<file path="config.mk">
export PLATFORM = asap7
export DESIGN_NAME = alu_sequencer
export DESIGN_NICKNAME = d
export VERILOG_FILES = /design/src/rtl/alu_sequencer.sv
export SDC_FILE = /design/constraint.sdc
export NUM_CORES = 1
export LEC_CHECK = 0
export BUFFER_PORTS_ARGS = -buffer_cell BUFx4_ASAP7_75t_R
export CAP_MARGIN = 40
export CORE_MARGIN = 1.2
export CORE_UTILIZATION = 58
export CORNER = TC
export CTS_CLUSTER_SIZE = 20
export DETAILED_ROUTE_END_ITERATION = 16
export GPL_TIMING_DRIVEN = 0
export MAX_ROUTING_LAYER = M5
export PLACE_DENSITY = 0.95
export SLEW_MARGIN = 40
export SYNTH_ARGS = -nofsm -noshare
export SYNTH_HDL_FRONTEND = slang
export SYNTH_SLANG_ARGS = --single-unit
</file>
<file path="constraint.sdc">
# times in ps, capacitances in fF
create_clock -name clk -period 832 [get_ports clk]
set_input_delay 41.6 -clock clk [delete_from_list [all_inputs] [get_ports clk]]
set_output_delay 41.6 -clock clk [all_outputs]
set_load 0.5 [all_outputs]
</file>
<file path="src/rtl/alu_sequencer.sv">
// alu_sequencer: 4-state fetch/decode/exec/jump sequencer driving an external 4-bit ALU.
module alu_sequencer #(
  parameter logic [11:0] RESET_PC = 12'h000
) (
  input  logic        clk,
  input  logic        reset,
  input  logic        run,
  output logic [11:0] prog_addr,
  input  logic [7:0]  prog_data,
  input  logic [3:0]  in_port,
  output logic [3:0]  alu_a,
  output logic [3:0]  alu_b,
  output logic [2:0]  alu_f,
  input  logic [3:0]  alu_y,
  input  logic        alu_c,
  input  logic        alu_z,
  output logic [3:0]  acc,
  output logic        flag_c,
  output logic        flag_z,
  output logic [3:0]  out_port,
  output logic        out_valid
);
  typedef enum logic [1:0] {FETCH, DECODE, EXEC, JLOAD} state_t;
  state_t      state_q, state_d;
  logic [11:0] pc_q, pc_d;
  logic [7:0]  ir_q, ir_d;
  logic [3:0]  acc_q, acc_d, out_q, out_d;
  logic        c_q, c_d, z_q, z_d, ov_q, ov_d;
  logic [3:0]  op, imm;
  logic        ex, alu_op, taken;
  assign op        = ir_q[7:4];
  assign imm       = ir_q[3:0];
  assign ex        = state_q == EXEC;
  assign alu_op    = op >= 4'd1 && op <= 4'd5;
  assign taken     = op == 4'd7 || (op == 4'd8 && c_q) || (op == 4'd9 && z_q);
  assign alu_f     = !ex ? 3'b000 : op == 4'd1 ? 3'b001 : (op == 4'd2 || op == 4'd3) ? 3'b010 :
                     op == 4'd4 ? 3'b100 : op == 4'd5 ? 3'b011 : 3'b000;
  assign alu_b     = !ex ? 4'd0 : op == 4'd3 ? in_port : alu_op ? imm : 4'd0;
  assign alu_a     = acc_q;
  assign prog_addr = pc_q;
  assign acc       = acc_q;
  assign flag_c    = c_q;
  assign flag_z    = z_q;
  assign out_port  = out_q;
  assign out_valid = ov_q;
  always_comb begin
    state_d = state_q;
    pc_d    = pc_q;
    ir_d    = ir_q;
    acc_d   = acc_q;
    c_d     = c_q;
    z_d     = z_q;
    out_d   = out_q;
    ov_d    = 1'b0;
    case (state_q)
      FETCH: begin
        pc_d    = run ? pc_q + 12'd1 : pc_q;
        state_d = run ? DECODE : FETCH;
      end
      DECODE: begin
        ir_d = prog_data;
        // jumps consume their second byte here so JLOAD sees it on prog_data
        if (prog_data[7:4] >= 4'd7 && prog_data[7:4] <= 4'd9) begin
          pc_d    = pc_q + 12'd1;
          state_d = JLOAD;
        end else state_d = EXEC;
      end
      EXEC: begin
        acc_d   = (alu_op && op != 4'd1) ? alu_y : acc_q;
        c_d     = alu_op ? alu_c : c_q;
        z_d     = alu_op ? alu_z : z_q;
        out_d   = op == 4'd6 ? acc_q : out_q;
        ov_d    = op == 4'd6;
        state_d = FETCH;
      end
      default: begin
        pc_d    = taken ? {imm, prog_data} : pc_q;
        state_d = FETCH;
      end
    endcase
  end
  always_ff @(posedge clk) begin
    if (reset) begin
      state_q <= FETCH;
      pc_q    <= RESET_PC;
      ir_q    <= '0;
      acc_q   <= '0;
      c_q     <= 1'b0;
      z_q     <= 1'b0;
      out_q   <= '0;
      ov_q    <= 1'b0;
    end else begin
      state_q <= state_d;
      pc_q    <= pc_d;
      ir_q    <= ir_d;
      acc_q   <= acc_d;
      c_q     <= c_d;
      z_q     <= z_d;
      out_q   <= out_d;
      ov_q    <= ov_d;
    end
  end
endmodule

</file>
Word-level counts from Yosys, hierarchy flattened

Cells that the tools add are included.

Bits in registers: 33
Input bits: 21
Output and inout bits: 34
Word-level logic and storage cells: 58

Add/sub/neg operators: 1
$lt $le $gt $ge: 4
Equal/unequal tests: 14
Multiplexer cells: 15
Bitwise gates (word level): 1
Reduce and logical (&&, ||, !) cells: 15

Operator list:

| kind                                                                             | count |
|---|---|
| 12-bit two-way mux                                                               | 3 |
| 12-bit one-hot mux with 3 select lines                                           | 1 |
| 4-bit by 3-bit equality test with 1-bit output, second input constant            | 4 |
| 12-bit by 1-bit adder with 12-bit output, second input constant                  | 1 |
| 3-bit two-way mux                                                                | 4 |
| 4-bit two-way mux                                                                | 3 |
| 4-bit by 2-bit equality test with 1-bit output, second input constant            | 2 |
| 4-bit equality test, second input constant                                       | 2 |
| 2-bit AND reduction                                                              | 3 |
| 1-bit logical AND                                                                | 5 |
| 4-bit by 1-bit equality test with 1-bit output, second input constant            | 1 |
| 4-bit by 1-bit >= comparator with 1-bit output, second input constant            | 1 |
| 4-bit by 3-bit >= comparator with 1-bit output, second input constant            | 1 |
| 4-bit by 3-bit less-or-equal comparator with 1-bit output, second input constant | 1 |
| 4-bit less-or-equal comparator, second input constant                            | 1 |
| 2-bit != test, second input constant                                             | 2 |
| 4-bit by 1-bit != test with 1-bit output, second input constant                  | 1 |
| 2-bit one-hot mux with 2 select lines                                            | 1 |
| 4-bit AND reduction                                                              | 1 |
| 1-bit logical OR                                                                 | 3 |
| 3-bit nonzero test                                                               | 1 |
| 2-bit by 1-bit equality test with 1-bit output, second input constant            | 1 |
| 2-bit equality test, second input constant                                       | 1 |
| 2-bit logical NOT                                                                | 1 |
| other kinds (4)                                                                  | 5 |

Depth between registers and ports, before layout

Depth in word-level cells: 6
Depth in mapped cells: 8
Gate-level depth less buffers: 6

Worst setup path after synthesis

OpenSTA, ideal clock, no wires.

Path kind: register to register
From: register pc_q[1] (netlist: prog_addr[1])
To: register pc_q[11] (netlist: prog_addr[11])
Setup time: 21.4 ps
Data arrival time: 300.1 ps
Required time: 810.6 ps
Setup slack: 510.5 ps
Cell stages (with the launch flop): 7
Buffers on the path: 0
Clock period less this slack: 321.5 ps
Cells stage by stage: DFFHQNx1 -> OR5x1 -> OR3x2 -> OR5x1 -> OR3x1 -> AO21x1 -> AOI21x1

Cells in the longest elaborated chain, start to end: 3
Elaborated cells between the ends (all ways): 4
Those cells by class: add/sub: 1; mux: 3

Ends and longest elaborated chain:

| item                                         | line   | RTL |
|---|---|---|
| start, declared                              | 25     | `logic [11:0] pc_q, pc_d;` |
| start signal, assigned                       | 94     | `pc_q <= pc_d;` |
| 12-bit by 1-bit adder with 12-bit output *   | 57, 64 |  |
| 12-bit two-way mux, on equally long branches | 63, 57 |  |
| 12-bit one-hot mux with 3 select lines *     | 55     | `case (state_q)` |

Every way passes the cells marked *; elsewhere a longest branch is shown, timed or not. The select of a mux whose other input is x is not followed.
A chain may end at the register's enable or synchronous reset.

Worst setup path in the final report

Ends and elaborated chain as after synthesis.

==> results by group <==
Timing
  • Fmax: 2.88 GHz
  • Hold slack: 20.8 ps
  • Setup Skew: 3.99 ps
  • Final critical-path required period: 347 ps
  • Final hold vios: 0
  • Fin crit share: 41.7%
  • RSZ-0062 raised after global routing: false
  • Fin. max-slew vios: 0
  • Final number of setup-violating endpoints: 0
  • Fin Setup TNS: 0 ps
  • Worst Max-Slew Pin Slew: 69.5 ps
  • Max_slew headroom: 78.3%

Die
  • Rows: 25
  • Io pins: 55
  • Die H: 9.30 um
  • Die span in x: 9.30 um
  • Die area: 86.5 um2
  • Starting Density: 59.7%
  • Core area: 46.3 um2

Clock tree
  • Insertion delay to the later sink of the worst-skew pair: 52 ps
  • TritonCTS clock tree: done
  • Worst-path clk slew: 32 ps
  • TritonCTS Sinks: 33
  • Root Buffer Master: BUFx2
  • CTS resizes: 0
  • Hold buffers post-CTS: 0
  • Clock Path Buffers: 2
  • Setup bufs post-CTS: 0
  • H-tree depth: 2
  • Inserted Clock Buffers: 5

Yosys
  • Library cell with the largest summed area after synthesis: DFFHQNx1
  • Synth Flop Type: DFFHQNx1
  • Post-synthesis register bit count: 33
  • Sequential-to-total area share from yosys stat: 34.8%
  • Count leader, synth: INVx1
  • Share of flip-flops with an asynchronous set or reset: 0%
  • Mapped Avg Cell Area: 0.120 um2
  • Synthesized net count: 252
  • Top post-synthesis cells by count: INVx1 (37), DFFHQNx1 (33), OA211x2 (24)
  • Post-Syn Area: 27.6 um2
  • Yosys top cell area share: 34.8%
  • Cells after Synth: 231
  • Yosys cell types: 26
  • Synth area leaders: DFFHQNx1 (35%), OA211x2 (10%), NAND2x1 (6.6%)
  • Syn. warnings: 1

Cells and area
  • FILL cells: 241
  • Layout cell share with drive strength beyond 1: 45.1%
  • Layout Nets: 313
  • Ant diodes: 0
  • Synth-to-layout area growth: 28.3%
  • Post-route cell area: 35.4 um2

Placement
  • Port Buf Inserts: 54
  • RD Place Congestion: 0.530
  • DP HPWL: 466 um
  • Placed cell area: 34.6 um2

Routing
  • Post-Route WL: 599 um
  • Initial detailed-routing violation count: 41
  • DR WL M3: 297 um
  • Top Metal Used: M5
  • DRT antenna net count: 0
  • DRT Pass-1 Iters: 3
  • DRT M2 WL: 217 um
  • Via count: 2313
  • M4 Wirelength: 46 um
  • Drt wl/cell: 1.75 um
  • DRC viols: 0
  • Avg Vias per Cell: 6.74

Hold path
  • Type of the tightest min-delay check: input pin to flip-flop
  • HP Start: reset
  • Hold path depth: 3
  • Hold worst-path end: prog_addr[9]

Power and ir drop
  • Comb pwr share: 20.2%
  • Switching share of power: 26.4%
  • Leak Pwr: 36.9 nW
  • Design Power: 0.107 mW
  • Seq pwr share: 48.3%
  • PD cells: 3010 mW/mm2
  • Clock group share of total power: 31.4%
  • Sw power: 0.0281 mW
  • Peak supply drop: 0.696 mV
  • Cell-internal power: 0.0784 mW

Worst setup path
  • RR Startpoint: prog_addr[1]
  • R2R cell count: 6
  • Setup crit end kind: flip-flop
  • Worst r2r dst: prog_addr[11]
  • Crit Path Class: flip-flop to flip-flop
  • Worst reg2reg setup slack: 485 ps
  • CP required: 870 ps
  • Critical path data arrival time: 385 ps
  • Critical-path maximum fanout: 7
  • Critical path startpoint category: flip-flop

Global routing
  • Vias in the first global route: 2206
  • Tot GR Track Use: 11.2%
  • Largest net degree at the start of global routing: 11
  • First-pass GRT wire length: 967 um
  • Grt ovf: 0

Outcome
  • Status: complete, no violations

Flow run
  • Max Cap Viol: 0
[cell type report]
cell class / count / area (um2) / area share (%)
Sequential cell: 33 / 9.62 / 27.1
Multi-Input combinational cell: 142 / 14.9 / 42.1
Clock buffer: 8 / 0.846 / 2.39
Buffer: 19 / 1.46 / 4.11
Tap cell: 50 / 1.46 / 4.11
Inverter: 37 / 1.62 / 4.57
Timing Repair Buffer: 54 / 5.51 / 15.5
[how the worst max path moves through the flow]
| stage | start | end |
|---|---|---|
| after CTS | prog_addr[1] | prog_addr[11] |
| after global routing | prog_addr[1] | prog_addr[11] |
| after floorplan | prog_addr[1] | prog_addr[11] |
| after detailed placement | prog_addr[1] | prog_addr[11] |
| final | prog_addr[1] | prog_addr[11] |
| after global placement | prog_addr[1] | prog_addr[11] |
[metal layers]
metal | track usage, % | up-vias
M2 | 18.3 | 1212
M4 | 2.52 | 39
M5 | 4.32 | 0
M1 | - | 913
M3 | 16.8 | 149
M6 | - | 0
M7 | - | -
[registers in the layout, summed over array words and instances (netlist names)]
name / count
prog_addr: 12
ir_q: 8
acc: 4
out_port: 4
state_q: 2
flag_c: 1
flag_z: 1
out_valid: 1
[worst max-delay path, cell delays in order (launching register included)]
cell,delay (ps)
DFFHQNx1,78
OR5x1,70
OR3x2,52
OR5x1,63
OR3x1,33
AO21x1,23
AOI21x1,12
[cells in the final DEF (no fill, tap or decap), types with 2 or more instances in the layout]
cell type,n
NOR2x1,7
AND4x1,2
AO32x1,7
XNOR2x2,4
OA21x2,5
AND2x2,12
BUFx4,54
OR5x1,2
AOI211x1,6
INVx1,37
DFFHQNx1,33
AOI21x1,4
OR2x2,4
BUFx2,24
AND3x1,5
OAI21x1,3
OR3x1,7
NAND2x1,21
OR4x1,5
BUFx10,2
OA211x2,24
AO21x1,19
[through the flow]
stage / utilization [%] / worst slack [ps] / std cells
3_5_place_dp: 74.7 / 493 / 335
5_1_grt: 76.6 / 477 / 343
2_1_floorplan: - / 510 / 231
3_3_place_gp: 74.7 / 496 / 335
6_report: 76.6 / 485 / 343
4_1_cts: 76.6 / 486 / 343
[power groups by stage]
stage	registers [mW]	logic [mW]	clock network (mW)
2_1_floorplan	0.0532	0.0149	0
5_1_grt	0.0516	0.0225	0.0353
6_report	0.0515	0.0216	0.0335
4_1_cts	0.0515	0.0215	0.0333
3_5_place_dp	0.0535	0.0214	0
3_3_place_gp	0.0535	0.0211	0
[kinds of logic after synthesis]
family | count (synthesis) | share of synthesized area [%]
AOI/OAI and AO/OA | 71 | 29.8
and+or+nand+nor | 67 | 22.0
buffers and inverters | 56 | 11.1
DFF | 33 | 34.8
xor gates and xnor gates | 4 | 2.32
No activity file was read; power rests on OpenSTA's default activity.
